`src/rtl/riscv_div_unit.sv`:
```
// Iterative restoring divider for RV32M DIV/DIVU/REM/REMU.
// One quotient bit per cycle; divide-by-zero and signed overflow finish immediately.
module riscv_div_unit #(
    parameter int WIDTH = 32,
    parameter int CNT_W = 5
) (
    input  logic             clk,
    input  logic             reset,
    input  logic             Start,
    input  logic [1:0]       DivOp,
    input  logic [WIDTH-1:0] SrcA,
    input  logic [WIDTH-1:0] SrcB,
    input  logic             Flush,
    output logic             Busy,
    output logic             Done,
    output logic [WIDTH-1:0] Result
);

    typedef enum logic [1:0] {S_IDLE, S_CALC, S_FIX, S_DONE} state_t;

    state_t           state_q, state_d;
    logic             sel_rem_q, sel_rem_d;
    logic             qsign_q, qsign_d;
    logic             rsign_q, rsign_d;
    logic [CNT_W-1:0] cnt_q, cnt_d;
    logic [WIDTH-1:0] dvd_q, dvd_d;
    logic [WIDTH-1:0] dvs_q, dvs_d;
    logic [WIDTH-1:0] rem_q, rem_d;
    logic [WIDTH-1:0] result_q, result_d;

    logic             signed_op, a_neg, b_neg, div_zero, sgn_ovf;
    logic [WIDTH-1:0] mag_a, mag_b, quo_fix, rem_fix;
    logic [WIDTH:0]   rem_shift, trial;

    assign signed_op = ~DivOp[0];
    assign a_neg     = signed_op & SrcA[WIDTH-1];
    assign b_neg     = signed_op & SrcB[WIDTH-1];
    assign mag_a     = a_neg ? (~SrcA + 1'b1) : SrcA;
    assign mag_b     = b_neg ? (~SrcB + 1'b1) : SrcB;
    assign div_zero  = (SrcB == '0);
    assign sgn_ovf   = signed_op && (SrcA == {1'b1, {(WIDTH-1){1'b0}}}) && (SrcB == '1);

    // dvd_q shifts dividend bits out of the top and quotient bits in at the bottom.
    assign rem_shift = {rem_q, dvd_q[WIDTH-1]};
    assign trial     = rem_shift - {1'b0, dvs_q};
    assign quo_fix   = qsign_q ? (~dvd_q + 1'b1) : dvd_q;
    assign rem_fix   = rsign_q ? (~rem_q + 1'b1) : rem_q;

    always_comb begin
        state_d   = state_q;
        sel_rem_d = sel_rem_q;
        qsign_d   = qsign_q;
        rsign_d   = rsign_q;
        cnt_d     = cnt_q;
        dvd_d     = dvd_q;
        dvs_d     = dvs_q;
        rem_d     = rem_q;
        result_d  = result_q;
        case (state_q)
            S_IDLE, S_DONE: begin
                state_d = S_IDLE;
                if (Start && !Flush) begin
                    sel_rem_d = DivOp[1];
                    dvd_d     = mag_a;
                    dvs_d     = mag_b;
                    qsign_d   = a_neg ^ b_neg;
                    rsign_d   = a_neg;
                    rem_d     = '0;
                    cnt_d     = CNT_W'(WIDTH - 1);
                    if (div_zero) begin
                        result_d = DivOp[1] ? SrcA : '1;
                        state_d  = S_DONE;
                    end else if (sgn_ovf) begin
                        result_d = DivOp[1] ? '0 : SrcA;
                        state_d  = S_DONE;
                    end else begin
                        state_d  = S_CALC;
                    end
                end
            end
            S_CALC: begin
                if (Flush) begin
                    state_d = S_IDLE;
                end else begin
                    if (!trial[WIDTH]) begin
                        rem_d = trial[WIDTH-1:0];
                        dvd_d = {dvd_q[WIDTH-2:0], 1'b1};
                    end else begin
                        rem_d = rem_shift[WIDTH-1:0];
                        dvd_d = {dvd_q[WIDTH-2:0], 1'b0};
                    end
                    if (cnt_q == '0) begin
                        state_d = S_FIX;
                    end else begin
                        cnt_d = cnt_q - 1'b1;
                    end
                end
            end
            S_FIX: begin
                if (Flush) begin
                    state_d = S_IDLE;
                end else begin
                    result_d = sel_rem_q ? rem_fix : quo_fix;
                    state_d  = S_DONE;
                end
            end
            default: state_d = S_IDLE;
        endcase
    end

    always_ff @(posedge clk) begin
        if (reset) begin
            state_q   <= S_IDLE;
            sel_rem_q <= 1'b0;
            qsign_q   <= 1'b0;
            rsign_q   <= 1'b0;
            cnt_q     <= '0;
            dvd_q     <= '0;
            dvs_q     <= '0;
            rem_q     <= '0;
            result_q  <= '0;
        end else begin
            state_q   <= state_d;
            sel_rem_q <= sel_rem_d;
            qsign_q   <= qsign_d;
            rsign_q   <= rsign_d;
            cnt_q     <= cnt_d;
            dvd_q     <= dvd_d;
            dvs_q     <= dvs_d;
            rem_q     <= rem_d;
            result_q  <= result_d;
        end
    end

    assign Busy   = (state_q == S_CALC) || (state_q == S_FIX);
    assign Done   = (state_q == S_DONE);
    assign Result = result_q;

endmodule
```
`config.mk`:
```
export PLATFORM = ihp-sg13g2
export DESIGN_NAME = riscv_div_unit
export DESIGN_NICKNAME = d
export VERILOG_FILES = /design/src/rtl/riscv_div_unit.sv
export SDC_FILE = /design/constraint.sdc
export NUM_CORES = 1
export LEC_CHECK = 0
export BUFFER_PORTS_ARGS = -buffer_cell sg13g2_buf_1
export CAP_MARGIN = 25
export CORE_MARGIN = 17
export CORE_UTILIZATION = 54
export DETAILED_ROUTE_END_ITERATION = 12
export PLACE_DENSITY = 0.74
export RECOVER_POWER = 100
export SLEW_MARGIN = 20
export SYNTH_ARGS = -nofsm -noshare
export SYNTH_HDL_FRONTEND = slang
export SYNTH_SLANG_ARGS = --single-unit
```
`constraint.sdc`:
```
create_clock -name clk -period 2.8 [get_ports clk]
set_clock_uncertainty 0.1 [all_clocks]
set_input_delay 0.56 -clock clk [delete_from_list [all_inputs] [get_ports clk]]
set_output_delay 0.56 -clock clk [all_outputs]
set_load 0.02 [all_outputs]
```
==> results of run 1 <==
-- placed cells by master (no fill, tap or decap), drive strengths merged, types with 26 or more instances in the layout --
| cell | instances |
|---|---|
| a21oi | 210 |
| a22oi | 45 |
| buf | 337 |
| dfrbpq | 138 |
| inv | 71 |
| nand2 | 161 |
| nand2b | 50 |
| nand3 | 26 |
| nand4 | 30 |
| nor2 | 155 |
| nor2b | 44 |
| nor3 | 60 |
| o21ai | 169 |
| tiehi | 138 |
| xnor2 | 133 |
| xor2 | 46 |
-- cells by family after synthesis --
kind of cell	share of synthesized area
mux	0.00262
simple gates	0.260
buf+inv	0.0829
flops	0.325
compound gates	0.203
xor+xnor	0.125
other cells	0.000349
-- timing repair --
item                                    CTS  global route
resized for setup                         0             4
setup buffers                             0             6
endpoints found under the setup margin    0            27
-- critical path, delay by kind of cell --
kind / cells / cell delay [ns]
buffers and inverters: 5 / 0.64
and+or+nand+nor: 10 / 1.68
-- routing by layer --
metal,GRT usage,part of all wire,vias up
Metal5,0.000597,0.0013,-
Metal4,0.00512,0.059,6
Metal3,0.200,0.45,428
Metal2,0.295,0.49,5401
Metal1,-,-,6051
-- area by class of cell --
class                      instances  area, um2
timing repair buffer             288       2240
inverter                          61        334
clock buffer                      49       1500
sequential                       138       6760
fill                            2045      13600
clock inverter                    10       54.4
multi-input combinational       1250      12300
tie                              138       1000
-- state kept, by name, summed over array words and instances, names as in the netlist --
register and count:
Result 32, dvd_q 32, dvs_q 32, rem_q 32
cnt_q 5, state_q 2, qsign_q 1, rsign_q 1
sel_rem_q 1
-- power by group --
part           total, uW  switching (uW)  internal, uW
logic                722             446           276
clock network       2470             766          1710
registers           2830            63.8          2770
total               6030            1280          4750
-- worst paths after layout --
path	start	endpoint	slack (ns)
setup / recovery	SrcB[0]	Result[28]$_SDFFE_PP0P_	0.08
hold reg to reg	Result[27]$_SDFFE_PP0P_	Result[27]$_SDFFE_PP0P_	0.21
hold / removal	Result[27]$_SDFFE_PP0P_	Result[27]$_SDFFE_PP0P_	0.21
setup reg to reg	rem_q[1]$_SDFFE_PP0P_	rem_q[21]$_SDFFE_PP0P_	0.26
-- metrics by stage --
step           setup TNS, ns  std cells
2_1_floorplan              0       1735
5_1_grt                    0       1934
3_5_place_dp           -1.71       1869
3_3_place_gp               0       1869
6_report                   0       1934
4_1_cts                    0       1928
==> results.cfg, run 1 <==
[status]
run_status = finished with violations
violations = fanout limit

[global_routing]
vias_in_the_first_global_route = 11500
grt_overflow_total = 0
grt_max_degree = 17
grt_pass1_wl_mm = 76.4
globalRouteTotalUtil = 0.123
number_of_antenna_violations_at_the_first_check_in_global_routing = 0

[timing]
max_slew_margin = 0.818
finalMaxSlewViolations = 0
rsz0062_at_grt = no
slew_at_the_pin_with_the_worst_max_slew_slack_ns = 0.456
drv_fanout = 1
hold_fails_final_rpt = 0
fin_crit_sh = 0.971
max_clock_freq_mhz = 368
finalHoldWorstSlack_ns = 0.212
final_critical_path_setup_slack_ns = 0.0803
report.final.setup_viol = 0
layout_min_cycle_time_ns = 2.72

[cts]
postCtsHoldBufs = 0
clock_tree.buffer_depth = 3
cts_num_sinks = 138
clkTransAtPathRegs_ns = 0.02
htree_num_levels = 5
insertion_delay_to_the_later_sink_of_the_worst_skew_pair_ns = 0.39
cts_made_buffers = 49
buffer_type_at_the_clock_tree_root = sg13g2_buf_8
cts_tree = built

[yosys]
synth_area_leaders = sg13g2_dfrbpq_1 33%, sg13g2_xnor2_1 9.3%, sg13g2_a21oi_1 9.1%
synthFlopType = sg13g2_dfrbpq_1
synth_area_leader_cell = sg13g2_dfrbpq_1
synth_seq_area_share = 0.325
ys_ff_latch = 138
synthesis.area_um2 = 20800
yosysWarnings = 1
synth_largest_type_area_fraction = 0.325
syn_avg_cell_area_um2 = 13.0
yosysMostFrequentCell = sg13g2_a21oi_1
yosys-top-cells-count = 208 x sg13g2_a21oi_1, 169 x sg13g2_o21ai_1, 161 x sg13g2_nand2_1, 155 x sg13g2_nor2_1, 138 x sg13g2_dfrbpq_1
synth_cell_types = 36
syn_inst = 1598

[drt]
detailed_routed_wire_length_on_metal3_mm = 22.2
metal4_length_mm = 2.91
routed_vias = 11900
postRouteWirelength_mm = 49.1
routed_wire_length_per_instance_um = 25.4
detail_route.drc_violations = 0
dr.pass1.iters = 6
drt-vias-per-instance = 6.15
drtIter0Drc = 806
wirelength_metal2_mm = 23.9
ant_nets = 0

[worst_setup_path]
worst-path-max-fanout = 8
cpMostUsedCell = sg13g2_nand4_1
cp_slowest_stage_delay_ns = 0.26
timing.critical_path.to_type = register
worst-r2r-cell-count = 13
startpoint_type = input port
crit_slowest_cell = sg13g2_nor3_1
timing.critical_path.arrival_ns = 2.88
timing_worst_setup_path_type = input port to register
endpoint_required_time_on_the_critical_path_ns = 2.96
path_cells = buf_1 -> nor4_2 -> and4_1 -> nand4_1 -> nor4_1 -> nand4_1 -> buf_4 -> nor3_1 -> nor2b_1 -> buf_2 -> buf_4 -> buf_1 -> nand3_1 -> nand4_1 -> nor2b_1

[floorplan]
start_util = 0.551
chipHeight_um = 230
horiz_die_dim_um = 230
fp-row-count = 51
nWellTaps = 0
floorplan.io_pins = 104
floorplan.die_area_um2 = 53000
core_box_area_um2 = 37800

[placement]
placed_cell_area_um2 = 22600
placement.setup.worst_slack_ns = -0.108
buffer_ports.inserted = 103
globalplace.congestion = 0.538
sum_of_net_half_perimeters_after_detailed_placement_mm = 39.9

[power]
pleak_uw = 0.960
irDropWorstVdd_v = 0.00634
totalPowerFinal_uw = 6030
powerDensity_nw_per_um2 = 249

[cells_and_area]
n_antenna_cell = 0
final_core_utilization = 0.640
fin_area_um2 = 24200
num-nets-final = 1996
layout-area-overhead-vs-synth_pct = 16.3
share_of_post_route_cells_with_drive_strength_above_1 = 0.0419

[min_path]
hold_path_class = register to register
holdPathStages = 2

[job]
max_cap_viol_count = 0
Note: power is estimated with default switching activity, not from simulation.
==> run 2: changes to the inputs <==
--- a/config.mk
+++ b/config.mk
@@ -5,6 +5,7 @@
 export SDC_FILE = /design/constraint.sdc
 export NUM_CORES = 1
 export LEC_CHECK = 0
+export ABC_AREA = 1
 export BUFFER_PORTS_ARGS = -buffer_cell sg13g2_buf_1
 export CAP_MARGIN = 25
 export CORE_MARGIN = 17
==> results.cfg, run 2 <==
[status]
run_status = finished with violations
violations = fanout limit, setup timing

[global_routing]
number_of_antenna_violations_at_the_first_check_in_global_routing = 0
globalRouteTotalUtil = 0.132
grt_max_degree = 17
grt_pass1_wl_mm = 81.9
vias_in_the_first_global_route = 13000
grt_overflow_total = 0

[worst_setup_path]
timing_worst_setup_path_type = input port to register
ff2ff_setup_slack_ns = -0.50
cp_slowest_stage_delay_ns = 0.15
r2r_path_end = Result[30]$_SDFFE_PP0P_
startpoint = SrcA[2]
endpoint_required_time_on_the_critical_path_ns = 2.94
startpoint_type = input port
worst_r2r_src = rem_q[1]$_SDFFE_PP0P_
cpMostUsedCell = sg13g2_nor2_2
timing.critical_path.to_type = register
worst-path-max-fanout = 6
crit_slowest_cell = sg13g2_nand2b_2
worst-r2r-cell-count = 38
timing.critical_path.arrival_ns = 3.89
endpoint = Result[28]$_SDFFE_PP0P_

[yosys]
ys_ff_latch = 138
synthFlopType = sg13g2_dfrbpq_1
yosysWarnings = 1
synthesis.area_um2 = 20200
yosysMostFrequentCell = sg13g2_a21oi_1
syn_inst = 1602
synth_area_leader_cell = sg13g2_dfrbpq_1
yosys-top-cells-count = 290 x sg13g2_a21oi_1, 233 x sg13g2_o21ai_1, 201 x sg13g2_nand2_1, 140 x sg13g2_inv_1, 138 x sg13g2_dfrbpq_1
synth_cell_types = 36
synth_seq_area_share = 0.335
synth_area_leaders = sg13g2_dfrbpq_1 34%, sg13g2_a21oi_1 13%, sg13g2_o21ai_1 10%
syn_avg_cell_area_um2 = 12.6
synth_largest_type_area_fraction = 0.335

[cts]
cts_num_sinks = 138
htree_num_levels = 5
cts_tree = built
clock_tree.buffer_depth = 3
insertion_delay_to_the_later_sink_of_the_worst_skew_pair_ns = 0.38
cts_made_buffers = 49
postCtsHoldBufs = 0
clkTransAtPathRegs_ns = 0.03
buffer_type_at_the_clock_tree_root = sg13g2_buf_8

[cells_and_area]
layout-area-overhead-vs-synth_pct = 35.2
mostFrequentLayoutCell = sg13g2_buf_1
ff_latch_area_um2 = 6760
n_antenna_cell = 0
final_core_utilization = 0.748
multi_input_comb_area_um2 = 11500
fillerInstances = 1645
share_of_post_route_cells_with_drive_strength_above_1 = 0.134
layout_common_cells = 519 x sg13g2_buf_1, 257 x sg13g2_a21oi_1, 233 x sg13g2_o21ai_1
num-nets-final = 2332

[floorplan]
fp-row-count = 50
core_box_area_um2 = 36500
chipHeight_um = 227
floorplan.io_pins = 104
floorplan.die_area_um2 = 51600
nWellTaps = 0
horiz_die_dim_um = 227
start_util = 0.553

[timing]
rsz0062_at_grt = yes
finalHoldWorstSlack_ns = 0.214
report.final.setup_viol = 79
max_clock_freq_mhz = 267
final_critical_path_setup_slack_ns = -0.949
finalMaxSlewViolations = 0
drv_fanout = 1
layout_min_cycle_time_ns = 3.75
hold_fails_final_rpt = 0
max_slew_margin = 0.879
slew_at_the_pin_with_the_worst_max_slew_slack_ns = 0.304
fin_crit_sh = 1.34

[drt]
wirelength_metal2_mm = 27.7
postRouteWirelength_mm = 53.9
drt-vias-per-instance = 6.11
drtIter0Drc = 1055
metal4_length_mm = 5.61
dr.pass1.iters = 5
ant_nets = 0
detailed_routed_wire_length_on_metal3_mm = 20.6
routed_vias = 13900
routed_wire_length_per_instance_um = 23.8
detail_route.drc_violations = 0

[power]
pleak_uw = 0.779
powerDensity_nw_per_um2 = 233
irDropWorstVdd_v = 0.0155

[min_path]
hold_path_class = register to register

[placement]
globalplace.congestion = 0.487
sum_of_net_half_perimeters_after_detailed_placement_mm = 38.0
buffer_ports.inserted = 103

[job]
max_cap_viol_count = 0
[run 2: report_power, final]
group / switching, uW / internal, uW / total [uW]
clock: 786 / 1700 / 2490
combinational: 624 / 425 / 1050
sequential: 48.9 / 2770 / 2820
total: 1460 / 4900 / 6360
[run 2: through the flow]
step	total power, uW	TNS (ns)	worst slack, ns	cell area [um2]	cells
floorplan	3400	-19.21	-0.584	21400	1739
global placement	3690	-45.68	-0.966	23500	2103
detailed placement	3730	-55.15	-1.23	23500	2106
CTS	6230	-27.11	-0.605	26400	2287
global route	6580	-60.73	-1.19	27300	2270
finish	6360	-42.79	-0.949	27300	2270
[run 2: worst max-delay path, delay by kind of cell]
family	cells	cell delay [ns]
compound gates	2	0.14
buf+inv	10	0.64
simple gates	27	2.55
[run 2: how the worst min path moves through the flow]
stage | to | start | slack [ns] | depth (start not counted)
2_1_floorplan | cnt_q[2]$_SDFFE_PP0P_ | cnt_q[2]$_SDFFE_PP0P_ | 0.18 | 2
3_3_place_gp | cnt_q[2]$_SDFFE_PP0P_ | cnt_q[2]$_SDFFE_PP0P_ | 0.19 | 2
3_5_place_dp | cnt_q[2]$_SDFFE_PP0P_ | cnt_q[2]$_SDFFE_PP0P_ | 0.20 | 2
4_1_cts | Result[26]$_SDFFE_PP0P_ | Result[26]$_SDFFE_PP0P_ | 0.21 | 2
5_1_grt | Result[26]$_SDFFE_PP0P_ | Result[26]$_SDFFE_PP0P_ | 0.23 | 2
6_report | cnt_q[2]$_SDFFE_PP0P_ | cnt_q[2]$_SDFFE_PP0P_ | 0.21 | 2
[run 2: area by class of cell]
class,count,share of cell area
timing repair buffer,581,0.198
tie,138,0.0367
clock buffer,49,0.0552
clock inverter,10,0.00200
sequential,138,0.248
multi-input combinational,1192,0.422
inverter,162,0.0383
[run 2: timing repair]
action / 4_1_cts / 5_1_grt
pin swaps: 8 / 46
resized for setup: 76 / 136
setup buffers: 122 / 35
setup endpoints to repair: 75 / 88
[run 2: cell families after synthesis]
group,after synthesis,synth area share
buffers and inverters,271,0.116
other,1,0.000360
and+or+nand+nor,518,0.217
xor gates and xnor gates,66,0.0475
DFF,138,0.335
AOI/OAI and AO/OA,608,0.283
[run 2: routing by layer]
layer / up-vias / global-route usage / part of all wire
Metal5: - / 0 / 0.0011
Metal1: 6752 / - / -
Metal4: 16 / 0.0148 / 0.10
Metal3: 863 / 0.184 / 0.38
Metal2: 6247 / 0.349 / 0.51
==> run 3: changes to the inputs <==
==> constraint.sdc (replaced) <==
create_clock -name clk -period 2.8 [get_ports clk]
set_clock_uncertainty 0.1 [all_clocks]
set_input_delay 0.42 -clock clk [delete_from_list [all_inputs] [get_ports clk]]
set_output_delay 0.42 -clock clk [all_outputs]
set_load 0.02 [all_outputs]
==> results.cfg, run 3 (synthesis gave the netlist of run 2 again) <==
[placement]
placed_cell_area_um2 = 23600
globalplace.congestion = 0.482
buffer_ports.inserted = 103
place_inst = 2116
sum_of_net_half_perimeters_after_detailed_placement_mm = 37.9
placement.setup.worst_slack_ns = -0.887

[timing]
report.final.setup_viol = 77
hold_fails_final_rpt = 0
rsz0062_at_grt = yes
finalMaxSlewViolations = 0
max_clock_freq_mhz = 276
fin_crit_sh = 1.29
drv_fanout = 1
final_critical_path_setup_slack_ns = -0.823
layout_min_cycle_time_ns = 3.62
max_slew_margin = 0.850
slew_at_the_pin_with_the_worst_max_slew_slack_ns = 0.375

[global_routing]
grt_pass1_wl_mm = 83.7
globalRouteTotalUtil = 0.137
grt_max_degree = 17
vias_in_the_first_global_route = 13100
grt_overflow_total = 0
number_of_antenna_violations_at_the_first_check_in_global_routing = 0

[worst_setup_path]
startpoint_type = input port
crit_slowest_cell = sg13g2_nand2b_1
cpMostUsedCell = sg13g2_buf_1
timing.critical_path.arrival_ns = 3.77
cp_slowest_stage_delay_ns = 0.14
endpoint_required_time_on_the_critical_path_ns = 2.94
timing.critical_path.to_type = register
timing_worst_setup_path_type = input port to register
worst-path-buf-inv = 39
worst-path-max-fanout = 2
timing.critical_path.max_delay_family = buffers and inverters

[cells_and_area]
fin_area_um2 = 28100
fin_cells = 2458
layout-area-overhead-vs-synth_pct = 39.5
layout_common_cells = 718 x sg13g2_buf_1, 257 x sg13g2_a21oi_1, 233 x sg13g2_o21ai_1
num-nets-final = 2520
mostFrequentLayoutCell = sg13g2_buf_1
n_antenna_cell = 0
share_of_post_route_cells_with_drive_strength_above_1 = 0.113

[cts]
buffer_type_at_the_clock_tree_root = sg13g2_buf_8
clock_tree.buffer_depth = 3
cts_tree = built
clkTransAtPathRegs_ns = 0.03
postCtsHoldBufs = 0
insertion_delay_to_the_later_sink_of_the_worst_skew_pair_ns = 0.38
cts_made_buffers = 49
htree_num_levels = 5
cts_num_sinks = 138

[power]
power.share.clock = 0.375
combinationalPowerShare = 0.198
pleak_uw = 0.739
cellInternalPower_uw = 5030
powerDensity_nw_per_um2 = 235
switchingPower_uw = 1580
pwr-share-seq = 0.426
irDropWorstVdd_v = 0.0157
power.share.switching = 0.239

[status]
run_status = finished with violations
violations = fanout limit, setup timing

[drt]
ant_nets = 0
routed_vias = 15100
drt-vias-per-instance = 6.14
detail_route.drc_violations = 0
detailed_routed_wire_length_on_metal3_mm = 21.7
wirelength_metal2_mm = 29.9
drtIter0Drc = 1291
metal4_length_mm = 7.88
dr.pass1.iters = 5
postRouteWirelength_mm = 59.5
routed_wire_length_per_instance_um = 24.2

[floorplan]
horiz_die_dim_um = 227
chipHeight_um = 227
floorplan.die_area_um2 = 51600
core_box_area_um2 = 36500
nWellTaps = 0
fp-row-count = 50
floorplan.io_pins = 104
start_util = 0.553

[min_path]
hold_path_class = input port to register

[job]
max_cap_viol_count = 0
[run 3: layer usage]
metal,vias to the layer above,share of wire,global-route usage
Metal5,-,0.00076,0
Metal4,8,0.13,0.0224
Metal3,1115,0.36,0.183
Metal2,6831,0.50,0.363
Metal1,7137,-,-
[run 3: what timing repair did]
item,in CTS,in global routing
gates cloned,0,0
resized for setup,60,98
setup buffers,178,155
pin swaps,10,32
setup endpoints to repair,71,79
[run 3: power by group through the flow]
stage | logic (uW) | registers, uW | clock network (uW)
floorplan | 568 | 2830 | 0
global placement | 861 | 2840 | 0
detailed placement | 890 | 2840 | 0
CTS | 1100 | 2820 | 2470
global route | 1430 | 2830 | 2580
finish | 1310 | 2820 | 2480
[run 3: worst min-delay path, cell delays in order]
cell and delay (ns):
sg13g2_buf_1 0.07, sg13g2_nand3_1 0.06, sg13g2_a21oi_1 0.06
[run 3: final cells by class]
type                            count  area (um2)
Clock inverter                     10        54.4
Fill cell                        1527        8340
Sequential cell                   138        6760
Tie cell                          138        1000
Clock buffer                       49        1500
Inverter                          162        1020
Multi-Input combinational cell   1192       11500
Timing Repair Buffer              769        6330
[run 3: per-stage QoR]
stage / utilization / power, uW / hold WS, ns / setup TNS (ns)
2_1_floorplan: - / 3400 / 0.182 / -13.82
5_1_grt: 0.771 / 6840 / 0.169 / -62.34
6_report: 0.771 / 6620 / 0.171 / -42.87
3_5_place_dp: 0.646 / 3730 / 0.197 / -43.82
4_1_cts: 0.730 / 6380 / 0.158 / -20.51
3_3_place_gp: 0.646 / 3700 / 0.180 / -34.85
[run 3: final timing paths]
kind                                start                       to  slack (ns)  cells past startpoint
setup / recovery                  SrcA[0]    dvd_q[5]$_SDFFE_PP0P_       -0.82                     45
hold / removal                   SrcB[31]   dvs_q[31]$_SDFFE_PP0P_        0.17                      3
setup reg to reg    rem_q[0]$_SDFFE_PP0P_   Result[7]$_SDFFE_PP0P_       -0.74                     40
hold reg to reg   Result[26]$_SDFFE_PP0P_  Result[26]$_SDFFE_PP0P_        0.19                      2
